===== src/rtl/reg_dump.sv =====
// Register-file dump sequencer: reads greg two registers at a time and streams
// every register out as (number, value) words over a valid/ready handshake.
module reg_dump #(
    parameter int unsigned NREG = 32,
    parameter int unsigned DW   = 32
) (
    input  logic          clk,
    input  logic          rst,
    input  logic          start,
    input  logic          abort,
    output logic [4:0]    read1,
    output logic [4:0]    read2,
    input  logic [DW-1:0] data1,
    input  logic [DW-1:0] data2,
    output logic          out_valid,
    input  logic          out_ready,
    output logic [4:0]    out_num,
    output logic [DW-1:0] out_data,
    output logic          busy,
    output logic          done
);

    localparam int unsigned AW = 5;
    localparam logic [AW-1:0] LAST_BASE = AW'(NREG - 2);

    typedef enum logic [2:0] {
        IDLE,
        READ,
        SEND0,
        SEND1,
        DONE
    } state_t;

    state_t        state, state_n;
    logic [AW-1:0] idx, idx_n;
    logic [DW-1:0] buf1, buf1_n;
    logic [AW-1:0] read1_n, read2_n;
    logic          out_valid_n;
    logic [AW-1:0] out_num_n;
    logic [DW-1:0] out_data_n;
    logic          done_n;

    // State and registered outputs; out_data doubles as the port-1 capture buffer.
    always_ff @(posedge clk) begin
        if (rst) begin
            state     <= IDLE;
            idx       <= '0;
            buf1      <= '0;
            read1     <= '0;
            read2     <= '0;
            out_valid <= 1'b0;
            out_num   <= '0;
            out_data  <= '0;
            busy      <= 1'b0;
            done      <= 1'b0;
        end else begin
            state     <= state_n;
            idx       <= idx_n;
            buf1      <= buf1_n;
            read1     <= read1_n;
            read2     <= read2_n;
            out_valid <= out_valid_n;
            out_num   <= out_num_n;
            out_data  <= out_data_n;
            busy      <= (state_n != IDLE);
            done      <= done_n;
        end
    end

    // Next state plus next values of every registered output.
    always_comb begin
        state_n     = state;
        idx_n       = idx;
        buf1_n      = buf1;
        read1_n     = '0;
        read2_n     = '0;
        out_valid_n = 1'b0;
        out_num_n   = out_num;
        out_data_n  = out_data;
        done_n      = 1'b0;

        unique case (state)
            IDLE: begin
                if (start && !abort) begin
                    idx_n   = '0;
                    read2_n = AW'(1);
                    state_n = READ;
                end
            end
            READ: begin
                buf1_n      = data2;
                out_valid_n = 1'b1;
                out_num_n   = idx;
                out_data_n  = data1;
                state_n     = SEND0;
            end
            SEND0: begin
                out_valid_n = 1'b1;
                if (out_ready) begin
                    out_num_n  = idx + AW'(1);
                    out_data_n = buf1;
                    state_n    = SEND1;
                end
            end
            SEND1: begin
                out_valid_n = 1'b1;
                if (out_ready) begin
                    out_valid_n = 1'b0;
                    if (idx == LAST_BASE) begin
                        done_n  = 1'b1;
                        state_n = DONE;
                    end else begin
                        idx_n   = idx + AW'(2);
                        read1_n = idx_n;
                        read2_n = idx_n + AW'(1);
                        state_n = READ;
                    end
                end
            end
            DONE: begin
                state_n = IDLE;
            end
            default: begin
                state_n = IDLE;
            end
        endcase

        // Abort wins over everything except reset.
        if (abort && (state != IDLE)) begin
            state_n     = IDLE;
            out_valid_n = 1'b0;
            done_n      = 1'b0;
            read1_n     = '0;
            read2_n     = '0;
        end
    end

endmodule


===== config.mk =====
export PLATFORM = ihp-sg13g2
export DESIGN_NAME = reg_dump
export DESIGN_NICKNAME = d
export VERILOG_FILES = /design/src/rtl/reg_dump.sv
export SDC_FILE = /design/constraint.sdc
export NUM_CORES = 1
export LEC_CHECK = 0
export BUFFER_PORTS_ARGS = -buffer_cell sg13g2_buf_2
export CORE_UTILIZATION = 59
export CTS_BUF_LIST = sg13g2_buf_8
export DETAILED_ROUTE_END_ITERATION = 10
export GPL_TIMING_DRIVEN = 1
export PLACE_DENSITY = 0.95
export SYNTH_ARGS = -nofsm -noshare
export SYNTH_HDL_FRONTEND = slang
export SYNTH_SLANG_ARGS = --single-unit

===== constraint.sdc =====
create_clock -name clk -period 3.2 [get_ports clk]
set_input_delay 0.16 -clock clk [delete_from_list [all_inputs] [get_ports clk]]
set_output_delay 0.16 -clock clk [all_outputs]
set_load 0.01 [all_outputs]

### Word level (Yosys, flattened, before mapping)

Cells that the tools add are included.

| storage, ports and cells | value |
|---|---|
| register bits | 90 |
| input bits | 69 |
| output and inout bits | 50 |
| word-level logic and storage cells | 58 |

| cells by class | value |
|---|---|
| add/subtract/negate cells | 3 |
| eq/ne operators | 8 |
| mux-type cells | 21 |
| bitwise logic cells | 2 |
| reductions and logical operators | 14 |

Operators by type and width:

| operator | number |
|---|---|
| $pmux 32 s2 | 1 |
| $mux 32 | 1 |
| $mux 5 | 6 |
| $pmux 5 s2 | 3 |
| $mux 3 | 5 |
| $pmux 3 s4 | 1 |
| $add 5x1->5 const B | 2 |
| $ne 2x2->1 const B | 4 |
| $eq 3x2->1 const B | 2 |
| $reduce_bool 3->1 | 2 |
| $add 5x2->5 const B | 1 |
| $eq 5x5->1 const B | 1 |
| $reduce_or 5->1 | 1 |
| $reduce_and 4->1 | 1 |
| $reduce_bool 2->1 | 2 |
| $reduce_or 2->1 | 2 |
| $reduce_or 4->1 | 1 |
| $eq 3x1->1 const B | 1 |
| $logic_not 3->1 | 1 |
| $mux 1 | 3 |
| $logic_and 1x1->1 | 2 |
| $not 1->1 | 2 |
| $pmux 1 s2 | 1 |
| $reduce_and 2->1 | 1 |
| $logic_not 1->1 | 1 |

### Longest topological paths before layout

Gate-level depths: netlist of the first run.

| logic depth | value |
|---|---|
| depth in word-level cells | 6 |
| depth in mapped cells | 8 |
| depth with buffers taken out | 4 |

### Worst setup path before layout of the first run

OpenSTA, ideal clock, no wires.

| timing path | value |
|---|---|
| kind | flip-flop to flip-flop |
| start point | reg state[1] |
| end point | reg out_data[10] |
| library setup time | 0.126 ns |
| arrival time | 0.891 ns |
| required time | 3.074 ns |
| slack | 2.184 ns |
| stages on the path, launching flop included | 9 |
| path buffers | 4 |
| clock period less this slack | 1.016 ns |
| cell sequence | dfrbpq_1 buf_8 nor2b_2 buf_8 nand3_1 buf_4 buf_8 a221oi_1 nor3_1 |

| on the way | value |
|---|---|
| longest elaborated chain between the ends | 3 |
| elaborated cells between the ends (all ways) | 6 |
| classes of those cells | eq/ne (3); mux (1); reduce/logical (2) |

Ends and longest elaborated chain:

| item | RTL line | source |
|---|---|---|
| start, declared | 34 | `state_t state, state_n;` |
| start signal, assigned | 57 | `state <= state_n;` |
| $eq 3x2->1 or $eq 3x1->1 (tied branches) | 82 | `unique case (state)` |
| $ne 2x2->1 (no source line) or $reduce_bool 2->1 (tied branches) | - |  |
| $reduce_and 2->1 (no source line) | - |  |
| end signal, assigned | 64 | `out_data <= out_data_n;` |
| end, declared | 18 | `output logic [DW-1:0] out_data,` |

Parallel ways exist; a longest one is shown, timed or not.
A chain may end at the register's enable or synchronous reset.

### Worst setup path after layout of the first run

| timing path | value |
|---|---|
| start point | reg state[1] |
| end point | reg out_data[13] |

The elaborated chain is that of the path after synthesis.

==> results_dict.tcl, run 1 <==
set metrics [dict create \
    status "complete, but fails checks" \
    violations "fanout limit" \
    route.vias.total 4179 \
    crit_required_ns 3.29 \
    insertion_delay_ns 0.23 \
    p_leak_nw 258.0 \
    cts_setup_buffers 0 \
    crit_type "flip-flop to flip-flop" \
    hp-class "primary input to flip-flop" \
    gr-total-overflow 0 \
    routabilityCongestion 0.5662 \
    io-pin-count 119 \
    nets 772 \
    grt_use_metal4_pct 0.7949 \
    metal3_usage_pct 14.37 \
    use_metal2_pct 27.78 \
    wire_per_inst_um 23.83 \
    n_fill_cell 561 \
    drc 0 \
    synth_most_common_cell "dfrbpq_1" \
    min_period_over_period_pct 51.84 \
    cts-root-buf "buf_8" \
    clock_skew_ns 0.002811 \
    io_buffers 117 \
    viasPerCell 5.894 \
    h-tree-depth 4 \
    synth_largest_area_cell "dfrbpq_1" \
    power_frac_clock_pct 27.8 \
    rsz0062_at_grt "no" \
    cts_tree "built" \
    die_y_um 150.8 \
    synthMuxAreaShare_pct 0 \
    dieWidth_um 150.8 \
    drv_fanout 1 \
    synth_seq_cells 88 \
    drt-metal2-wl_um 8855 \
    endpoint_kind "flip-flop" \
    synth_seq_area_share_pct 54.50 \
    drtIter0Drc 351 \
    clk_pin_slew_ns 0.03 \
    ctsResizeCount 0 \
    syn-cell-area_um2 7911 \
    cts_buffers 17 \
    grt_pass1_vias 4140 \
    start_kind "flip-flop" \
    hpwl_um 13640 \
    crit_arrival_ns 1.75 \
    finalHoldViolations 0 \
    postCtsHoldBufs 0 \
    synth_area_per_cell_um2 16.83 \
    synth_area_leaders "dfrbpq_1 54%, a21oi_1 8.5%, nor3_1 8.0%, nand2_1 6.1%, a221oi_1 5.9%" \
    synth_xor_area_share_pct 0.3670 \
    core-area_um2 13060 \
    synth_compound_area_share_pct 15.87 \
    area_growth_pct 24.95 \
    tns_ns 0 \
    grt_first_pass_wirelength_um 26530 \
    diodes 0 \
    postRouteAntennaNets 0 \
    maxCapViolCount 0 \
    postRouteWirelength_um 16890 \
    share_comb_of_total_power_pct 7.4 \
    syn_inst 470 \
    synth-simple-area-share_pct 19.38 \
    synth_comb_area_leader "simple AND/OR/NAND/NOR gates" \
    grt_start_max_net_pins 17 \
    drt_first_pass_iters 5 \
    dieArea_um2 22740 \
    ir_drop_mv 4.275 \
    powerDensity_nw_per_um2 244.6 \
    max_slew.worst_pin.slew_ns 0.2833 \
    gr-usage-all-layers_pct 10.33 \
    rows 30 \
    drv_slew 0 \
    net-switching-power_uw 397.7 \
    drive_gt1_share_pct 20.31 \
    antenna_found_initial 0 \
    p_int_mw 2.020 \
    route.metal4.wl_um 1161 \
    yosysUniqueCellTypes 34 \
    synth_common_cells "88 x dfrbpq_1, 74 x a21oi_1, 70 x nor3_1" \
    seq_power_share_pct 64.8 \
    nWellTaps 0 \
    cts.path.max_buffers 2 \
    max_slew_margin_pct 88.70 \
    busiest_layer "Metal2" \
    fin_hold_ws_ns 0.1026 \
    cts.sink_count 88 \
    ys_dominant_reg_cell "dfrbpq_1" \
    yosysTopAreaCellShare_pct 54.50 \
    wl_metal3_um 6875 \
    initial_core_util_pct 60.56 \
    fmax_ghz 0.6028 \
    worstPathMaxFanout 8 \
    setup-violations-final 0 \
    ys_warn_count 1 \
    finalCriticalPeriod_ns 1.659 \
    netSwitchingFraction_pct 16.45 \
]
flip-flops by register name, summed over array words and instances (netlist names):
register   count
out_valid      1
idx            4
read2          5
buf1          32
read1          4
done           1
busy           1
state          3
out_data      32
out_num        5
cells in the final DEF (no fill, tap or decap), types with 2 or more instances in the layout:
cell        n
buf_1      56
a221oi_1   32
nand3_1     6
nand3b_1    3
dfrbpq_1   88
nand2_1    67
xnor2_1     2
a21oi_1    74
nor2_1     12
buf_8      17
o21ai_1    12
inv_1      41
nor2b_1     3
and3_2      2
nor3_1     70
nand2b_1    3
buf_2     117
tiehi      88
and2_1      2
power by group through the flow:
stage | clock (mW) | combinational (mW) | sequential, mW
CTS | 0.680 | 0.176 | 1.57
detailed placement | 0 | 0.175 | 1.58
finish | 0.672 | 0.179 | 1.57
global route | 0.723 | 0.199 | 1.57
floorplan | 0 | 0.100 | 1.58
global placement | 0 | 0.167 | 1.58
cell type report:
class / count / area [µm²] / share of cell area, %
clock buffer: 17 / 401.0 / 4.057
multi-input combinational: 299 / 2818 / 28.51
tie: 89 / 645.9 / 6.535
sequential: 88 / 4311 / 43.61
clock inverter: 8 / 43.55 / 0.4405
inverter: 35 / 197.8 / 2.001
timing repair buffer: 173 / 1468 / 14.85
worst paths after layout:
path	startpoint	to	slack [ns]	cells past startpoint
max	state[1]	out_data[13]	1.54	9
min	data2[28]	buf1[28]	0.10	3
max reg2reg	state[1]	out_data[13]	1.54	9
min reg2reg	buf1[28]	buf1[28]	0.30	2
stage by stage:
stage	setup slack, ns	total power [mW]	cells	util [%]	cell area (µm²)
after floorplan	2.184	1.682	557	-	8542
after global placement	1.710	1.747	684	72.26	9440
final	1.541	2.418	709	75.67	9885
after global routing	1.392	2.491	709	75.67	9885
after detailed placement	1.618	1.756	684	72.26	9440
after CTS	1.587	2.423	709	75.67	9885
layer usage:
layer,vias to the layer above,share of wire [%]
Metal3,224,41
Metal5,-,0
Metal2,1867,52
Metal4,0,6.9
Metal1,2088,-
cells by family after synthesis:
family / Yosys count
flip-flops: 88
buffers and inverters: 81
XOR/XNOR: 2
AND/OR/NAND/NOR: 178
AO/OA/AOI/OAI: 119
other: 2
worst max-delay path, stage by stage (launching register included):
cell and delay (ns):
dfrbpq_1 0.18, buf_1 0.19, inv_4 0.06, nand2b_1 0.14, buf_1 0.18, buf_1 0.16
buf_1 0.17, buf_1 0.19, a221oi_1 0.11, nor3_1 0.12
Power figures use the tool's default switching activity.
==> inputs of run 2 (changes only) <==
--- a/config.mk
+++ b/config.mk
@@ -6,11 +6,11 @@
 export NUM_CORES = 1
 export LEC_CHECK = 0
 export BUFFER_PORTS_ARGS = -buffer_cell sg13g2_buf_2
-export CORE_UTILIZATION = 59
+export CORE_UTILIZATION = 55
 export CTS_BUF_LIST = sg13g2_buf_8
 export DETAILED_ROUTE_END_ITERATION = 10
 export GPL_TIMING_DRIVEN = 1
-export PLACE_DENSITY = 0.95
+export PLACE_DENSITY = 0.89
 export SYNTH_ARGS = -nofsm -noshare
 export SYNTH_HDL_FRONTEND = slang
 export SYNTH_SLANG_ARGS = --single-unit
==> constraint.sdc (replaced) <==
create_clock -name clk -period 1.6 [get_ports clk]
set_input_delay 0.08 -clock clk [delete_from_list [all_inputs] [get_ports clk]]
set_output_delay 0.08 -clock clk [all_outputs]
set_load 0.01 [all_outputs]
==> results_dict.tcl, run 2 (synthesis gave the netlist of run 1 again) <==
set metrics [dict create \
    gr-total-overflow 0 \
    diodes 0 \
    endpoint_kind "flip-flop" \
    cts.sink_count 88 \
    io_buffers 117 \
    whs_path_depth 2 \
    routabilityCongestion 0.5437 \
    postRouteAntennaNets 0 \
    crit_type "flip-flop to flip-flop" \
    maxCapViolCount 0 \
    r2r-start "state[0]" \
    clock_skew_ns 0.007418 \
    drt_first_pass_iters 5 \
    postCtsHoldBufs 0 \
    violations "fanout limit" \
    nWellTaps 0 \
    drc 0 \
    grt_start_max_net_pins 17 \
    rows 31 \
    hp-class "primary input to flip-flop" \
    post-place-ws_ns 0.2556 \
    clk_pin_slew_ns 0.03 \
    crit_required_ns 1.70 \
    antenna_found_initial 0 \
    powerDensity_nw_per_um2 483.5 \
    route.metal4.wl_um 623 \
    fin_hold_ws_ns 0.02134 \
    dieWidth_um 154.9 \
    core-area_um2 14010 \
    status "complete, but fails checks" \
    fin_cells 724 \
    cts_tree "built" \
    wl_metal3_um 7160 \
    r2r_cells 7 \
    postRouteWirelength_um 17690 \
    initial_core_util_pct 56.48 \
    worstPathMaxFanout 8 \
    hp-start "rst" \
    crit_path_start "state[0]" \
    insertion_delay_ns 0.23 \
    cts_buffers 17 \
    ir_drop_mv 7.899 \
    drive_gt1_share_pct 21.55 \
    finalCriticalPeriod_ns 1.368 \
    setup-violations-final 0 \
    h-tree-depth 4 \
    start_kind "flip-flop" \
    reg.largest.list "buf1: 32 flops, out_data: 32 flops" \
    grt_pass1_vias 4212 \
    nets 787 \
    viasPerCell 5.674 \
    crit_arrival_ns 1.47 \
    p_leak_nw 298.4 \
    place_inst 696 \
    max_slew_margin_pct 87.14 \
    max_slew.worst_pin.slew_ns 0.3223 \
    rsz0062_at_grt "no" \
    drtIter0Drc 281 \
    area_growth_pct 27.02 \
    tns_ns 0 \
    min_period_over_period_pct 85.52 \
    hpwl_um 14140 \
    dieArea_um2 24000 \
    layout_common_cells "128 x buf_2, 88 x dfrbpq_1, 88 x tiehi" \
    cts-root-buf "buf_8" \
    gr-usage-all-layers_pct 10.01 \
    layout_commonest_cell "buf_2" \
    grt_first_pass_wirelength_um 27630 \
    drv_fanout 1 \
    fmax_ghz 0.7308 \
    cts.path.max_buffers 2 \
    drt-metal2-wl_um 9899 \
    die_y_um 154.9 \
    wire_per_inst_um 24.44 \
    drv_slew 0 \
    ctsResizeCount 0 \
    n_fill_cell 684 \
    io-pin-count 119 \
    cts_setup_buffers 0 \
    route.vias.total 4108 \
    finalHoldViolations 0 \
    fin_ws_ns 0.2317 \
]
==> run 2: cell types whose count changed in the layout (fill, tap and decap cells not counted) <==
cell | previous run | this run
buf_2 | 117 | 128
buf_4 | 0 | 1
dlygate4sd3_1 | 0 | 3
==> run 2: path summary, 6_finish.rpt <==
kind / endpoint / slack, ns
hold / removal: out_num[1] / 0.02
setup / recovery: out_data[11] / 0.23
setup reg to reg: out_data[11] / 0.23
hold reg to reg: out_num[3] / 0.30
==> run 2: final cells by class <==
type	count	area (µm²)	share of cell area [%]
multi-input combinational	299	2818	28.04
clock inverter	8	43.55	0.4334
tie	89	645.9	6.428
clock buffer	17	401.0	3.991
timing repair buffer	188	1631	16.23
sequential	88	4311	42.90
inverter	35	197.8	1.968
==> run 2: through the flow <==
step / utilization, % / power [mW] / instance area, µm²
finish: 71.75 / 4.858 / 10050
global route: 71.75 / 5.008 / 10050
CTS: 71.40 / 4.869 / 9999
detailed placement: 68.22 / 3.524 / 9555
global placement: 68.17 / 3.508 / 9547
floorplan: - / 3.364 / 8542
==> run 2: critical path: stages (launching register included) <==
cell,delay [ns]
dfrbpq_1,0.28
nand2b_2,0.11
nand2b_1,0.21
buf_4,0.15
buf_1,0.09
buf_1,0.14
a221oi_1,0.19
nor3_1,0.07
==> run 2: routing by layer <==
metal   share of wire, %  GRT usage, %  vias up
Metal1                 -             -     2115
Metal2                56         26.58     1866
Metal3                40         14.70      125
Metal4               3.5        0.1524        2
Metal5             0.062             0        -
==> run 2: report_power, final <==
group          total, mW  switching (mW)  internal (mW)
Clock               1.35           0.561          0.788
Sequential          3.14          0.0362           3.10
Combinational      0.373           0.210          0.163
Total               4.86           0.807           4.05
==> inputs of run 3 (changes only) <==
--- a/config.mk
+++ b/config.mk
@@ -11,6 +11,7 @@
 export DETAILED_ROUTE_END_ITERATION = 10
 export GPL_TIMING_DRIVEN = 1
 export PLACE_DENSITY = 0.89
+export RECOVER_POWER = 100
 export SYNTH_ARGS = -nofsm -noshare
 export SYNTH_HDL_FRONTEND = slang
 export SYNTH_SLANG_ARGS = --single-unit
==> results_dict.tcl, run 3 (synthesis gave the netlist of run 1 again) <==
set metrics [dict create \
    gr-total-overflow 0 \
    crit_path_top_delay_cell "dfrbpq_1" \
    violations "fanout limit" \
    ir_drop_mv 8.369 \
    slowest_delay_ns 0.28 \
    drtIter0Drc 274 \
    nets 787 \
    share_comb_of_total_power_pct 7.4 \
    ctsResizeCount 0 \
    maxCapViolCount 0 \
    io-pin-count 119 \
    drc 0 \
    crit_path_start "state[0]" \
    initial_core_util_pct 56.48 \
    area_growth_pct 25.62 \
    viasPerCell 5.704 \
    fmax_ghz 0.7044 \
    crit_buf_inv 2 \
    wire_per_inst_um 24.42 \
    crit_top_cell "nor3_1" \
    r2r-start "state[0]" \
    hp-start "rst" \
    crit_type "flip-flop to flip-flop" \
    layout_common_cells "108 x buf_1, 88 x dfrbpq_1, 88 x tiehi" \
    cts-root-buf "buf_8" \
    dieArea_um2 24000 \
    power_frac_clock_pct 27.9 \
    status "complete, but fails checks" \
    route.vias.total 4130 \
    min_period_over_period_pct 88.73 \
    clk_pin_slew_ns 0.03 \
    drv_fanout 1 \
    crit_end "out_data[18]" \
    netSwitchingFraction_pct 16.66 \
    cts.sink_count 88 \
    insertion_delay_ns 0.22 \
    core-area_um2 14010 \
    grt_pass1_vias 4212 \
    r2r_cells 6 \
    cts_buffers 17 \
    route.metal4.wl_um 622 \
    setup-violations-final 0 \
    gr-usage-all-layers_pct 10.01 \
    drv_slew 0 \
    grt_start_max_net_pins 17 \
    r2r_end "out_data[18]" \
    powerDensity_nw_per_um2 487.6 \
    rsz0062_at_grt "no" \
    layout_commonest_cell "buf_1" \
    grt_first_pass_wirelength_um 27630 \
    routabilityCongestion 0.5437 \
    wl_metal3_um 7217 \
    postRouteWirelength_um 17680 \
    nWellTaps 0 \
    cts.path.max_buffers 2 \
    rows 31 \
    drt_first_pass_iters 5 \
    worstPathMaxFanout 8 \
    tns_ns 0 \
    diodes 0 \
    seq_power_share_pct 64.7 \
    finalPower_mw 4.845 \
    clock_skew_ns 0.006266 \
    max_slew_margin_pct 86.50 \
    net-switching-power_uw 807.0 \
    die_y_um 154.9 \
    crit_arrival_ns 1.50 \
    rrSetupSlack_ns 0.18 \
    finalHoldViolations 0 \
    h-tree-depth 4 \
    io_buffers 117 \
    hpwl_um 14140 \
    dieWidth_um 154.9 \
    endpoint_kind "flip-flop" \
    drt-metal2-wl_um 9817 \
    crit_family "simple AND/OR/NAND/NOR gates" \
    max_slew.worst_pin.slew_ns 0.3385 \
    postRouteAntennaNets 0 \
    finalCriticalPeriod_ns 1.420 \
    hp-class "primary input to flip-flop" \
    path_depth 6 \
    reg.largest.list "buf1: 32 flops, out_data: 32 flops" \
    cts_setup_buffers 0 \
    drive_gt1_share_pct 13.81 \
    cts_tree "built" \
    fin_ws_ns 0.1803 \
    antenna_found_initial 0 \
    p_leak_nw 295.6 \
    crit_required_ns 1.68 \
    crit_chain "nand2b_2 -> nor2_1 -> buf_2 -> buf_1 -> nor3_1 -> nor3_1" \
    post-place-ws_ns 0.2556 \
    p_int_mw 4.038 \
    start_kind "flip-flop" \
]
-- run 3: cell count changes in the layout (fill, tap and decap cells not counted) --
cell     delta
buf_1      +52
buf_2      -52
inv_1       +1
inv_2       -1
nor2_1      +1
nor2_2      -1
nor2b_1     +1
nor2b_2     -1
nor3_1      +1
nor3_2      -1
-- run 3: repair_timing --
action / CTS / global route
hold buffers: 0 / 3
endpoints found under the hold margin: 0 / 3
endpoints found under the setup margin: 0 / 0
-- run 3: stage by stage --
| stage | utilization (%) | std cells | cell area [µm²] | hold slack (ns) |
|---|---|---|---|---|
| finish | 70.95 | 724 | 9937 | 0.01843 |
| global route | 70.95 | 724 | 9937 | 0.005348 |
| CTS | 71.40 | 721 | 9999 | 0.01538 |
| detailed placement | 68.22 | 696 | 9555 | 0.2556 |
| global placement | 68.17 | 695 | 9547 | 0.2523 |
| floorplan | - | 557 | 8542 | 0.1858 |
-- run 3: worst min-delay path by stage --
stage	endpoint	cells after the start	slack, ns
final	out_num[1]	2	0.02
after global routing	buf1[17]	3	0.005
after CTS	buf1[10]	3	0.02
after detailed placement	buf1[10]	3	0.26
after global placement	buf1[4]	3	0.25
after floorplan	buf1[0]	2	0.19
-- run 3: power groups by stage --
stage | sequential (mW) | clock (mW) | combinational, mW
after floorplan | 3.16 | 0 | 0.200
after global placement | 3.16 | 0 | 0.348
after detailed placement | 3.16 | 0 | 0.360
after CTS | 3.14 | 1.37 | 0.363
after global routing | 3.14 | 1.45 | 0.402
final | 3.13 | 1.35 | 0.360
-- run 3: final cells by class --
class | instances | area (µm²)
Tie cell | 89 | 645.9
Fill cell | 716 | 4068
Timing Repair Buffer | 188 | 1537
Clock inverter | 8 | 43.55
Inverter | 35 | 196.0
Clock buffer | 17 | 401.0
Multi-Input combinational cell | 299 | 2803
Sequential cell | 88 | 4311
-- run 3: layer usage --
| layer | share of wire (%) | global-route usage, % |
|---|---|---|
| Metal2 | 56 | 26.58 |
| Metal3 | 41 | 14.70 |
| Metal4 | 3.5 | 0.1524 |
| Metal5 | 0.11 | 0 |
